==> src/rtl/byte_ram_arbiter.sv <==
// byte_ram_arbiter: zero-fills a byte-write simple-dual-port RAM after reset, then shares its
// write and read ports between NUM_REQ requesters with round-robin arbitration, one request
// per cycle, and routes 1-cycle-registered read data back to the requester that issued it.
module byte_ram_arbiter #(
    parameter int unsigned ADDR_DEPTH = 32,
    parameter int unsigned DATA_WIDTH = 16,
    parameter int unsigned ADDR_WIDTH = 32,
    parameter int unsigned NUM_REQ    = 2
) (
    input  logic                             clk,
    input  logic                             rst_n,
    input  logic [NUM_REQ-1:0]               req_valid,
    output logic [NUM_REQ-1:0]               req_ready,
    input  logic [NUM_REQ-1:0]               req_write,
    input  logic [NUM_REQ*ADDR_WIDTH-1:0]    req_addr,
    input  logic [NUM_REQ*DATA_WIDTH-1:0]    req_wdata,
    input  logic [NUM_REQ*DATA_WIDTH/8-1:0]  req_strb,
    output logic [NUM_REQ-1:0]               rsp_valid,
    output logic [DATA_WIDTH-1:0]            rsp_rdata,
    output logic                             init_done,
    output logic                             ram_wr_enable,
    output logic [ADDR_WIDTH-1:0]            ram_wr_address,
    output logic [DATA_WIDTH-1:0]            ram_wr_data,
    output logic [DATA_WIDTH/8-1:0]          ram_wr_strb,
    output logic [ADDR_WIDTH-1:0]            ram_rd_address,
    input  logic [DATA_WIDTH-1:0]            ram_rd_data
);

    localparam int unsigned STRB_W     = DATA_WIDTH / 8;
    localparam int unsigned BYTE_SHIFT = $clog2(STRB_W);
    localparam int unsigned IDX_W      = (ADDR_DEPTH > 1) ? $clog2(ADDR_DEPTH) : 1;
    localparam int unsigned PTR_W      = $clog2(NUM_REQ);

    typedef enum logic {StInit, StRun} state_e;

    state_e                  state_q, state_d;
    logic [IDX_W-1:0]        idx_q, idx_d;
    logic [PTR_W-1:0]        ptr_q, ptr_d;
    logic                    init_done_q, init_done_d;
    logic                    wr_en_q, wr_en_d;
    logic [ADDR_WIDTH-1:0]   wr_addr_q, wr_addr_d;
    logic [DATA_WIDTH-1:0]   wr_data_q, wr_data_d;
    logic [STRB_W-1:0]       wr_strb_q, wr_strb_d;
    logic [ADDR_WIDTH-1:0]   rd_addr_q, rd_addr_d;
    // tag1 tracks the RAM address stage, tag2 the RAM data stage
    logic [NUM_REQ-1:0]      tag1_q, tag1_d;
    logic [NUM_REQ-1:0]      tag2_q, tag2_d;

    logic [NUM_REQ-1:0]      grant;
    logic [PTR_W-1:0]        gnt_idx;
    logic                    found;
    logic                    sel_write;
    logic [ADDR_WIDTH-1:0]   sel_addr;
    logic [DATA_WIDTH-1:0]   sel_wdata;
    logic [STRB_W-1:0]       sel_strb;

    // Round-robin grant: first pass looks above the last-granted index, second pass wraps.
    always_comb begin
        grant     = '0;
        gnt_idx   = '0;
        found     = 1'b0;
        sel_write = 1'b0;
        sel_addr  = '0;
        sel_wdata = '0;
        sel_strb  = '0;
        if (state_q == StRun) begin
            for (int i = 0; i < NUM_REQ; i++) begin
                if (!found && req_valid[i] && (PTR_W'(i) > ptr_q)) begin
                    found     = 1'b1;
                    gnt_idx   = PTR_W'(i);
                    grant[i]  = 1'b1;
                    sel_write = req_write[i];
                    sel_addr  = req_addr[i*ADDR_WIDTH +: ADDR_WIDTH];
                    sel_wdata = req_wdata[i*DATA_WIDTH +: DATA_WIDTH];
                    sel_strb  = req_strb[i*STRB_W +: STRB_W];
                end
            end
            for (int i = 0; i < NUM_REQ; i++) begin
                if (!found && req_valid[i] && (PTR_W'(i) <= ptr_q)) begin
                    found     = 1'b1;
                    gnt_idx   = PTR_W'(i);
                    grant[i]  = 1'b1;
                    sel_write = req_write[i];
                    sel_addr  = req_addr[i*ADDR_WIDTH +: ADDR_WIDTH];
                    sel_wdata = req_wdata[i*DATA_WIDTH +: DATA_WIDTH];
                    sel_strb  = req_strb[i*STRB_W +: STRB_W];
                end
            end
        end
    end

    // Next state: zero-fill sweep in StInit, issue the granted request in StRun.
    always_comb begin
        state_d     = state_q;
        idx_d       = idx_q;
        ptr_d       = ptr_q;
        init_done_d = init_done_q;
        wr_en_d     = 1'b0;
        wr_addr_d   = wr_addr_q;
        wr_data_d   = wr_data_q;
        wr_strb_d   = wr_strb_q;
        rd_addr_d   = rd_addr_q;
        tag1_d      = '0;
        tag2_d      = tag1_q;
        case (state_q)
            StInit: begin
                wr_en_d   = 1'b1;
                wr_addr_d = ADDR_WIDTH'(idx_q) << BYTE_SHIFT;
                wr_data_d = '0;
                wr_strb_d = '1;
                idx_d     = idx_q + IDX_W'(1);
                if (idx_q == IDX_W'(ADDR_DEPTH - 1)) begin
                    state_d     = StRun;
                    init_done_d = 1'b1;
                    idx_d       = '0;
                end
            end
            StRun: begin
                if (found) begin
                    ptr_d = gnt_idx;
                    if (sel_write) begin
                        wr_en_d   = 1'b1;
                        wr_addr_d = sel_addr;
                        wr_data_d = sel_wdata;
                        wr_strb_d = sel_strb;
                    end else begin
                        rd_addr_d = sel_addr;
                        tag1_d    = grant;
                    end
                end
            end
            default: state_d = StInit;
        endcase
    end

    // State and output registers; reset drops any in-flight read tags.
    always_ff @(posedge clk or negedge rst_n) begin
        if (!rst_n) begin
            state_q     <= StInit;
            idx_q       <= '0;
            ptr_q       <= PTR_W'(NUM_REQ - 1);
            init_done_q <= 1'b0;
            wr_en_q     <= 1'b0;
            wr_addr_q   <= '0;
            wr_data_q   <= '0;
            wr_strb_q   <= '0;
            rd_addr_q   <= '0;
            tag1_q      <= '0;
            tag2_q      <= '0;
        end else begin
            state_q     <= state_d;
            idx_q       <= idx_d;
            ptr_q       <= ptr_d;
            init_done_q <= init_done_d;
            wr_en_q     <= wr_en_d;
            wr_addr_q   <= wr_addr_d;
            wr_data_q   <= wr_data_d;
            wr_strb_q   <= wr_strb_d;
            rd_addr_q   <= rd_addr_d;
            tag1_q      <= tag1_d;
            tag2_q      <= tag2_d;
        end
    end

    assign req_ready      = grant;
    assign rsp_valid      = tag2_q;
    assign rsp_rdata      = ram_rd_data;
    assign init_done      = init_done_q;
    assign ram_wr_enable  = wr_en_q;
    assign ram_wr_address = wr_addr_q;
    assign ram_wr_data    = wr_data_q;
    assign ram_wr_strb    = wr_strb_q;
    assign ram_rd_address = rd_addr_q;

endmodule

==> config.mk <==
export PLATFORM = ihp-sg13g2
export DESIGN_NAME = byte_ram_arbiter
export DESIGN_NICKNAME = d
export VERILOG_FILES = /design/src/rtl/byte_ram_arbiter.sv
export SDC_FILE = /design/constraint.sdc
export NUM_CORES = 1
export LEC_CHECK = 0
export ABC_AREA = 1
export BUFFER_PORTS_ARGS = -buffer_cell sg13g2_buf_1
export CORE_MARGIN = 22
export CORE_UTILIZATION = 54
export CTS_BUF_LIST = sg13g2_buf_8 sg13g2_buf_16
export DETAILED_ROUTE_END_ITERATION = 7
export PLACE_DENSITY = 0.89
export REMOVE_ABC_BUFFERS = 1
export SETUP_SLACK_MARGIN = 0.4
export SLEW_MARGIN = 10
export SYNTH_ARGS = -nofsm -noshare
export SYNTH_HDL_FRONTEND = slang
export SYNTH_SLANG_ARGS = --single-unit
export TNS_END_PERCENT = 50
==> constraint.sdc <==
create_clock -name clk -period 3.3 [get_ports clk]
set_input_delay 0.99 -clock clk [delete_from_list [all_inputs] [get_ports clk]]
set_output_delay 0.99 -clock clk [all_outputs]
set_load 0.03 [all_outputs]
==> Word-level counts from Yosys, hierarchy flattened <==
Index checks and enable logic that the tools add are counted.
{ "op_classes": {"n_bitwise": 2, "n_mux": 42, "add_sub_neg": 1, "n_lt_le_gt_ge": 2, "eq_ne": 3, "reduce_logical": 10} }
{ "ops": {"columns": ["cell", "n"], "rows": [
  ["$mux 32", 5],
  ["$mux 16", 5],
  ["$pmux 32 s2", 1],
  ["$pmux 16 s2", 1],
  ["$mux 1", 18],
  ["$mux 2", 9],
  ["$reduce_and 2->1", 3],
  ["$add 5x1->5 const B", 1],
  ["$eq 5x5->1 const B", 1],
  ["$mux 5", 1],
  ["$logic_and 1x1->1", 4],
  ["$ne 2x1->1 const B", 2],
  ["$pmux 2 s2", 1],
  ["$reduce_and 3->1", 1],
  ["$logic_not 1->1", 2],
  ["$not 1->1", 2],
  ["$pmux 1 s2", 1],
  ["$gt 1x1->1 const A", 1],
  ["$le 1x1->1 const A", 1]
]} }
{ "totals": {"reg_bits": 95, "wordCells": 71, "in_bits": 122, "output_inout_bits": 104} }

==> Depth between registers and ports, before layout <==
Gate-level depths: netlist (run 1).
{ "logic_depth": {"word_depth": 16, "ltp_mapped": 10, "depth_no_buf": 8} }

==> Least setup slack after synthesis (run 1) <==
OpenSTA, ideal clock, no wires.
{ "synth_timing": {"path_type": "in2out", "start": "in req_valid[0]", "end": "out req_ready[1]", "n_path_buf": 3, "arrival_time_ns": 1.523, "required_time_ns": 2.310, "slack_ns": 0.787, "cell_stages": 6, "cell_sequence": "buf_16 > nand2_2 > nand3_1 > buf_8 > buf_8 > inv_1"} }
{ "synth_via": {"elab_chain_cells": 8} }
{ "synth_rtl": {"columns": ["item", "line", "text"], "rows": [
  ["start: declaration", "12", "input logic [NUM_REQ-1:0] req_valid,"],
  ["$logic_and 1x1->1", "79", "if (!found && req_valid[i] && (PTR_W'(i) <= ptr_q)) begin"],
  ["$mux 1", "79", null],
  ["$mux 1", "66", "if (state_q == StRun) begin"],
  ["$logic_not 1->1", "79", null],
  ["$logic_and 1x1->1 (2 in series)", "79", null],
  ["$mux 1", "79", null],
  ["$mux 2", "66", null],
  ["end: declaration", "13", "output logic [NUM_REQ-1:0] req_ready,"]
]} }
No other way between the ends. The select of a mux whose other input is x is not followed.

==> Worst setup path after layout (run 1) <==
{ "layout_timing": {"start": "in req_valid[1]", "end": "out req_ready[0]"} }
{ "layout_via": {"elab_chain_cells": 7} }
{ "layout_rtl": {"columns": ["item", "line", "text"], "rows": [
  ["$logic_and 1x1->1", "68", "if (!found && req_valid[i] && (PTR_W'(i) > ptr_q)) begin"],
  ["$mux 1", "68", null],
  ["$mux 1", "66", null],
  ["$logic_not 1->1", "79", null],
  ["$logic_and 1x1->1", "79", null],
  ["$mux 1", "79", null],
  ["$mux 2", "66", null]
]} }
No other way between the ends. The select of a mux whose other input is x is not followed.

==> results of run 1 <==
-- cell usage after synthesis, drive strengths merged --
cell / number / area, µm²
xor2: 1 / 14.5
nor2b: 3 / 30.8
dfrbpq: 95 / 4650
nand2b: 2 / 18.1
xnor2: 2 / 29.0
nand4: 25 / 272
a21oi: 4 / 36.3
nor2: 5 / 39.9
buf: 54 / 762
nand3: 15 / 136
nand2: 295 / 2160
inv: 52 / 285
and2: 1 / 9.07
o21ai: 45 / 408
-- worst paths after layout --
kind | from | endpoint | slack (ns)
worst max-delay path | req_valid[1] | req_ready[0] | 0.48
worst min-delay path | tag1_q[0] | rsp_valid[0] | 0.19
worst max register to register | ptr_q | ram_rd_address[8] | 1.73
worst min register to register | tag1_q[0] | rsp_valid[0] | 0.19
max in group asynchronous | rst_n | ram_rd_address[22] | 1.55
min in group asynchronous | rst_n | state_q | 1.05
-- final cells by class --
type,count,area [µm²],area share (%)
multi-input cells,398,3150,29.5
clock inverters,1,5.44,0.0509
repair buffers,253,1850,17.3
inverters,52,285,2.66
flip-flops and latches,95,4650,43.5
clock buffers,17,749,7.01
-- registers in the layout, indices dropped and copies added, names as in the netlist --
| signal | count |
|---|---|
| idx_q | 5 |
| init_done | 1 |
| ptr_q | 1 |
| ram_rd_address | 32 |
| ram_wr_address | 32 |
| ram_wr_data | 16 |
| ram_wr_enable | 1 |
| ram_wr_strb | 2 |
| rsp_valid | 2 |
| state_q | 1 |
| tag1_q | 2 |
-- logic make-up after synthesis --
family                    Yosys count  synth area share [%]
DFF                                95                  52.6
AOI/OAI and AO/OA                  49                  5.02
xor gates and xnor gates            3                 0.492
and+or+nand+nor                   346                  30.1
buffers and inverters             106                  11.8
-- stage by stage --
step,setup slack [ns],power (mW),std cells,hold slack [ns],utilization [%]
after floorplan,0.528,2.25,545,0.184,-
after global placement,0.603,2.49,798,0.186,62.4
after detailed placement,0.515,2.52,798,0.189,62.4
after CTS,0.513,3.58,816,0.194,67.1
after global routing,0.435,3.69,816,0.199,67.1
final,0.484,3.56,816,0.195,67.1
-- per-layer routing --
| metal | vias to the layer above | part of all wire [%] |
|---|---|---|
| Metal3 | 79 | 52 |
| Metal5 | - | 0 |
| Metal2 | 2018 | 47 |
| Metal1 | 2349 | - |
| Metal4 | 0 | 1.8 |
-- power by group through the flow --
stage / clock network (mW) / logic, mW / registers (mW)
after floorplan: 0 / 0.180 / 2.07
final: 1.05 / 0.620 / 1.88
after detailed placement: 0 / 0.625 / 1.89
after global routing: 1.11 / 0.679 / 1.90
after global placement: 0 / 0.607 / 1.89
after CTS: 1.07 / 0.628 / 1.88
==> results.md, run 1 <==
Outcome:
- The run finished, with violations left.
- The final reports fail on fanout limit.

Drt:
- The Metal3 routed wirelength is 11.1 mm.
- The detailed router finished its first iteration with 248 violations.
- The total routed wire length on the Metal2 layer is 9.97 mm.
- The final route contains 4446 vias.
- After detailed routing, the number of remaining DRC violations is 0.
- The remaining number of nets flagged by the antenna check after routing is 0.
- For this block, the routed nets add up to 21.4 mm of wire.
- The via count normalized by instance count is 5.45.
- After detailed routing, the average wire length per cell comes to 26.3 µm.
- The pre-antenna-repair detailed-routing pass consisted of 4 iterations.
- After detailed routing, the Metal4 layer carries 380 µm of wire.

Min path:
- The type of the most critical hold path is reg -> reg.
- Counting instances, the worst hold path has a depth of 0.

Critical path:
- The maximum fanout along the worst path is 8.
- STA classifies the critical path endpoint as a primary output.
- The number of cells on the critical path is 6.
- The worst reg-to-reg path cell count is 9.
- The delay of the slowest critical-path stage is 0.23 ns.
- The kind of launch point of the worst setup path is a primary input.
- Among the stages of the critical path, the cell type that occurs most often is buf_1.
- STA puts the critical path data required time at 2.31 ns.
- Walking the worst path, the cells encountered are buf_1, buf_1, nand2_2, nand3_1, inv_2, buf_1.
- The cell with the largest stage delay on the worst path is nand3_1.
- The buffers plus inverters on the worst setup path is 4.
- The startpoint-to-endpoint class of the critical path is in -> out.
- The arrival time of data at the critical path endpoint is 1.83 ns.
- The top cell family by delay on the critical path is buffers and inverters.

Power and ir drop:
- VDD sags by at most 4450 µV.
- The total internal power is 2.72 mW.
- In this run, flip-flops and latches consume 52.9% of the power.
- For this design the total switching power over the nets is 0.841 mW.
- Net switching is 23.6% of the power.
- The areal power density over the cells is 333 nW/µm².
- The leakage power total is 397 nW.
- Per report_power, the clock group accounts for 29.6% of the total.
- The relative contribution of combinational cells to total power is 17.4%.

Yosys:
- In this run the mean area of a mapped cell was 14.8 µm².
- For this run, the number of Yosys warnings is 1.
- The sequential fraction of the synthesis area is 52.6%.
- Synthesis produced a netlist whose cell count is 599.
- The post-synthesis cell area is 8850 µm².
- The netlist uses 22 different library cells.
- After synthesis the netlist holds a flip-flop and latch count of 95.

Floorplanning:
- The region available for standard cell placement spans 15900 µm².
- The height of the die is 172 µm.
- The initialized floorplan defines 33 standard-cell rows.
- The floorplan step defined a die boundary enclosing 29600 µm².
- The total I/O pin count is 226.
- The number of tap cells added at floorplan is 0.
- The starting utilization of the core area is 55.6%.
- The width of the chip is 172 µm.

Global routing:
- The Metal3 track demand over resource is 17.6%.
- The global-route congestion overflow total is 0.
- The Metal4 global-route usage is 0.0314%.
- The pin count of the biggest net entering global routing is 17.
- The number of global-route vias before repair came to 4726.
- Global routing used 22.1% of the available Metal2 tracks.
- The most utilized layer in the global route result is Metal2.
- Global routing consumed, over all layers together, 9.81% of the routing resources.
- The first global-routing pass estimated 32.2 mm of wire.
- The initial antenna violation count is 0.

Final layout:
- Compared with the post-synthesis result, the final layout area differs by 20.8%.
- After the last flow step, the layout net total stands at 939.
- The filler cells instantiated in the layout total 770.
- The share of final-layout standard cells stronger than drive strength 1 is 3.31%.
- The number of diodes is 0.
- Leaving out fill and tap cells, the most frequent cells in the layout are nand2_1 (291), buf_1 (250), dfrbpq_1 (95), inv_1 (52), o21ai_1 (45).
- After routing the design area is 10700 µm².
- The most common library cell in the layout ignoring fill and taps is nand2_1.

Clock network:
- The CTS tree is built.
- The clock net in this run drives a total of 95 sinks.
- The number of hold buffers added after CTS is 0.
- The clock transition at the register clock pins on the worst setup and hold paths after CTS is 0.03 ns.
- The number of clock buffers added by TritonCTS is 17.
- Gates resized during post-CTS repair numbered 0.
- After clock tree synthesis, the setup repair step added 0 buffers.
- The cell sitting at the root of the clock tree is a buf_8.
- The deepest clock path buffer count is 2.
- The clock insertion delay at the later pin of the skew report is 0.29 ns.
- In this run the number of H-tree levels came out at 4.

STA:
- The slew of the pin with the lowest slew margin is 0.361 ns.
- Setup repair after global routing left no endpoint under its margin.
- Based on the critical path, the design can be clocked at up to 355 MHz.
- The final setup violation count is 0.
- The worst pin sits at a relative slew slack of 85.6%.
- The minimum clock period after layout is 2.82 ns.
- In the finished design, the share of the clock period the worst path needs comes to 85.3%.
- The total count of hold-check failures in the final report came to 0.
- The aggregate negative setup slack is 0 ns.
- The number of max-fanout violations in the final report is 1.
- The max-slew violation count was 0.
- The final clock skew is 0.00248 ns.

Place:
- The HPWL after detailed placement is 17.9 mm.
- The cell area reported after detailed placement is 9940 µm².
- In this run the tool buffered the top-level ports with 193 buffer cells.
- Routability-driven placement finished with a final weighted congestion of 0.615.

Flow run:
- The max-cap check violation count is 0.
Power figures use the tool's default switching activity.
==> run 2, diff against run 1 <==
--- a/config.mk
+++ b/config.mk
@@ -5,13 +5,13 @@
 export SDC_FILE = /design/constraint.sdc
 export NUM_CORES = 1
 export LEC_CHECK = 0
-export ABC_AREA = 1
+export ABC_AREA = 0
 export BUFFER_PORTS_ARGS = -buffer_cell sg13g2_buf_1
 export CORE_MARGIN = 22
-export CORE_UTILIZATION = 54
+export CORE_UTILIZATION = 53
 export CTS_BUF_LIST = sg13g2_buf_8 sg13g2_buf_16
 export DETAILED_ROUTE_END_ITERATION = 7
-export PLACE_DENSITY = 0.89
+export PLACE_DENSITY = 0.88
 export REMOVE_ABC_BUFFERS = 1
 export SETUP_SLACK_MARGIN = 0.4
 export SLEW_MARGIN = 10
==> results.md, run 2 <==
STA:
- The total count of hold-check failures in the final report came to 0.
- The aggregate negative setup slack is 0 ns.
- At the pin with the least slew margin, the transition time is 0.533 ns.
- Setup repair after global routing left no endpoint under its margin.
- The max-slew violation count was 0.
- The share of the clock period used by the worst path after layout is 84.5%.
- The worst-case headroom to the max-slew limit is 78.7%.
- The number of max-fanout violations in the final report is 1.
- The minimum clock period after layout is 2.79 ns.
- The top achievable clock speed is 359 MHz.
- Setup violations remaining at the end of the flow were counted as 0.
- Between clock sinks in the finished design, the worst skew comes to 0.00183 ns.

Power and ir drop:
- In this run, flip-flops and latches consume 52.4% of the power.
- The areal power density over the cells is 345 nW/µm².
- The largest vdd supply drop is 4380 µV.
- The power consumption is 3.63 mW.
- The leakage power total is 394 nW.
- The internal power of the cells totals 2.79 mW.
- The share of total power dissipated in the clock network is 29.1%.
- The net switching power is 0.837 mW.
- Combinational logic burns 18.4% of the power.
- The switching share of power is 23.0%.

Yosys:
- The post-synthesis instance total is 459.
- After synthesis the cells add up to 8440 µm².
- The leading area contributor after synthesis is dfrbpq_1.
- The number of synthesis warnings is 1.
- Sorting the synthesized cells by how often they occur yields dfrbpq_1 (95), nand3_1 (65), a21o_1 (46), o21ai_1 (38), inv_1 (37).
- In the synthesized netlist the dominant register cell turns out to be dfrbpq_1.
- The sequential fraction of the synthesis area is 55.1%.
- The mean post-synth cell area is 18.4 µm².
- The most frequent cell after synthesis is dfrbpq_1.
- Synthesis inferred 95 register bits.
- In the post-synthesis netlist, the biggest area contributors are dfrbpq_1 (55%), nand3_1 (7.0%), a21o_1 (6.9%).
- The number of distinct library cells after synthesis is 24.
- The share of synthesized area in the top cell type comes to 55.1%.

Critical path:
- The maximum fanout along the worst path is 8.
- By startpoint and endpoint, the worst setup path is classified as in -> out.
- The arrival time of data at the critical path endpoint is 1.80 ns.
- The critical path capture point type is a primary output.
- At the worst endpoint, the required time is 2.31 ns.
- STA classifies the critical path startpoint as a primary input.

Global routing:
- The most utilized layer in the global route result is Metal2.
- The initial antenna violation count is 0.
- The number of global-route vias before repair is 4349.
- The first global-routing pass estimated 31.6 mm of wire.
- In the global route stage, Metal3 resource usage came out at 15.9%.
- For this run the aggregate overflow at the end of global routing stands at 0.
- The Metal4 global-route usage is 0.158%.
- The Metal2 track demand over resource is 24.2%.
- The total global-route track usage is 9.82%.
- Entering global routing, the biggest net connects 17 pins.

Clock network:
- The tree is rooted in a buf_8.
- The deepest clock path buffer count is 2.
- The CTS tree is built.
- The number of buffers added for setup after CTS is 0.
- The clock insertion delay at the later pin of the skew report is 0.29 ns.
- For this design, the CTS-stage hold fixing added 0 buffers.
- The clock drives 95 sinks.
- The H-tree generated during clock tree synthesis spans 4 levels.
- After clock tree synthesis, the clock-pin slew on the worst setup and hold paths is 0.03 ns.
- The number of buffers created by CTS is 17.
- The number of instances resized during post-cts repair is 0.

Drt:
- The DRC violation count after routing is 0.
- The final layout contains routed wiring with a total length of 21.2 mm.
- The count of routing violations after the opening detailed-route iteration is 275.
- The final routed wire length divided by cell count is 31.4 µm.
- Across all layers, the routed design uses 4192 vias.
- For this run, the detailed router's first-pass iteration total came to 5.
- In this run the remaining antenna-violating nets after routing total 0.
- In the routed layout, each cell is associated on average with a via count of 6.20.

Final layout:
- The library cells used most frequently in the layout, excluding fill and tap cells, are buf_1 (256), dfrbpq_1 (95), nand3_1 (65), a21o_1 (46).
- The end-of-flow core utilization is 67.1%.
- Compared with the post-synthesis result, the final layout area differs by 24.7%.
- The number of diodes is 0.
- In the final layout, the share of cells above drive strength 1 is 3.11%.
- The number of filler cells placed in the layout is 745.
- For this run, the number of standard cells in the final layout without fillers is 676.
- The final layout net count is 799.
- The most common library cell in the layout ignoring fill and taps is buf_1.

Min path:
- The tightest min-delay check is of the reg -> reg type.

Flow run:
- The max-cap check violation count is 0.

Place:
- After legalization and detailed placement, the total HPWL measured 17.6 mm.
- The congestion estimate from routability-driven global placement came to 0.601.
- In this run, placement finished with an instance count of 658.
- The quantity of I/O buffers inserted on ports is 193.

Floorplanning:
- The starting utilization of the core area is 53.8%.
- The width of the chip is 170 µm.
- The die is 170 µm tall.
- The placeable core region is 15700 µm².
- The total I/O pin count is 226.
- The number of placement rows is 33.
- The die covers 29000 µm².
- Tap insertion was completed with 0 tapcells.

Outcome:
- The final reports fail on fanout limit.
- The flow ran to the end, but the final reports show violations.
[run 2: path summary, 6_finish.rpt]
| check | start | endpoint | slack, ns | depth (start not counted) |
|---|---|---|---|---|
| worst min register to register | tag1_q[1] | rsp_valid[1] | 0.19 | 0 |
| worst max register to register | state_q | ram_wr_data[5] | 1.46 | 10 |
| worst min-delay path | tag1_q[1] | rsp_valid[1] | 0.19 | 0 |
| max in group asynchronous | rst_n | idx_q[0] | 1.66 | 4 |
| worst max-delay path | req_valid[1] | req_ready[0] | 0.51 | 5 |
| min in group asynchronous | rst_n | idx_q[3] | 1.13 | 2 |
[run 2: worst max-delay path: stages]
cell and delay, ns:
buf_1 0.13, nand2_2 0.11, nand2_1 0.23, nor2_1 0.13, buf_1 0.20
[run 2: logic make-up (layout without fill, tap and decap cells)]
logic type,count (synthesis),after routing,synth area share [%]
DFF,95,95,55.1
AOI/OAI and AO/OA,114,114,14.5
xor gates and xnor gates,5,5,0.860
buffers and inverters,97,314,8.96
muxes,32,32,6.88
and+or+nand+nor,116,116,13.6
[run 2: area by class of cell]
| cell class | instances | area (µm²) | share of cell area, % |
|---|---|---|---|
| repair buffers | 258 | 1880 | 17.8 |
| flip-flops and latches | 95 | 4650 | 44.2 |
| clock inverters | 1 | 5.44 | 0.0517 |
| clock buffers | 17 | 749 | 7.12 |
| multi-input cells | 267 | 3030 | 28.8 |
| inverters | 38 | 209 | 1.98 |
[run 2: routing by layer]
layer	vias up	routed length, µm
Metal1	2085	-
Metal2	1955	10400
Metal3	146	9790
Metal4	6	973
Metal5	-	53
[run 2: per-stage QoR]
| stage | setup slack [ns] | area [µm²] | hold WS (ns) |
|---|---|---|---|
| after floorplan | -1.52 | 7890 | 0.184 |
| after global placement | 0.591 | 9770 | 0.185 |
| after detailed placement | 0.539 | 9770 | 0.184 |
| after CTS | 0.538 | 10500 | 0.190 |
| after global routing | 0.466 | 10500 | 0.198 |
| final | 0.511 | 10500 | 0.191 |
[run 2: power by group through the flow]
stage                     clock, mW  combinational, mW  sequential, mW
after CTS                      1.07              0.676            1.90
after detailed placement          0              0.673            1.92
after global placement            0              0.653            1.91
after floorplan                   0              0.231            2.09
final                          1.06              0.669            1.90
after global routing           1.10              0.720            1.92
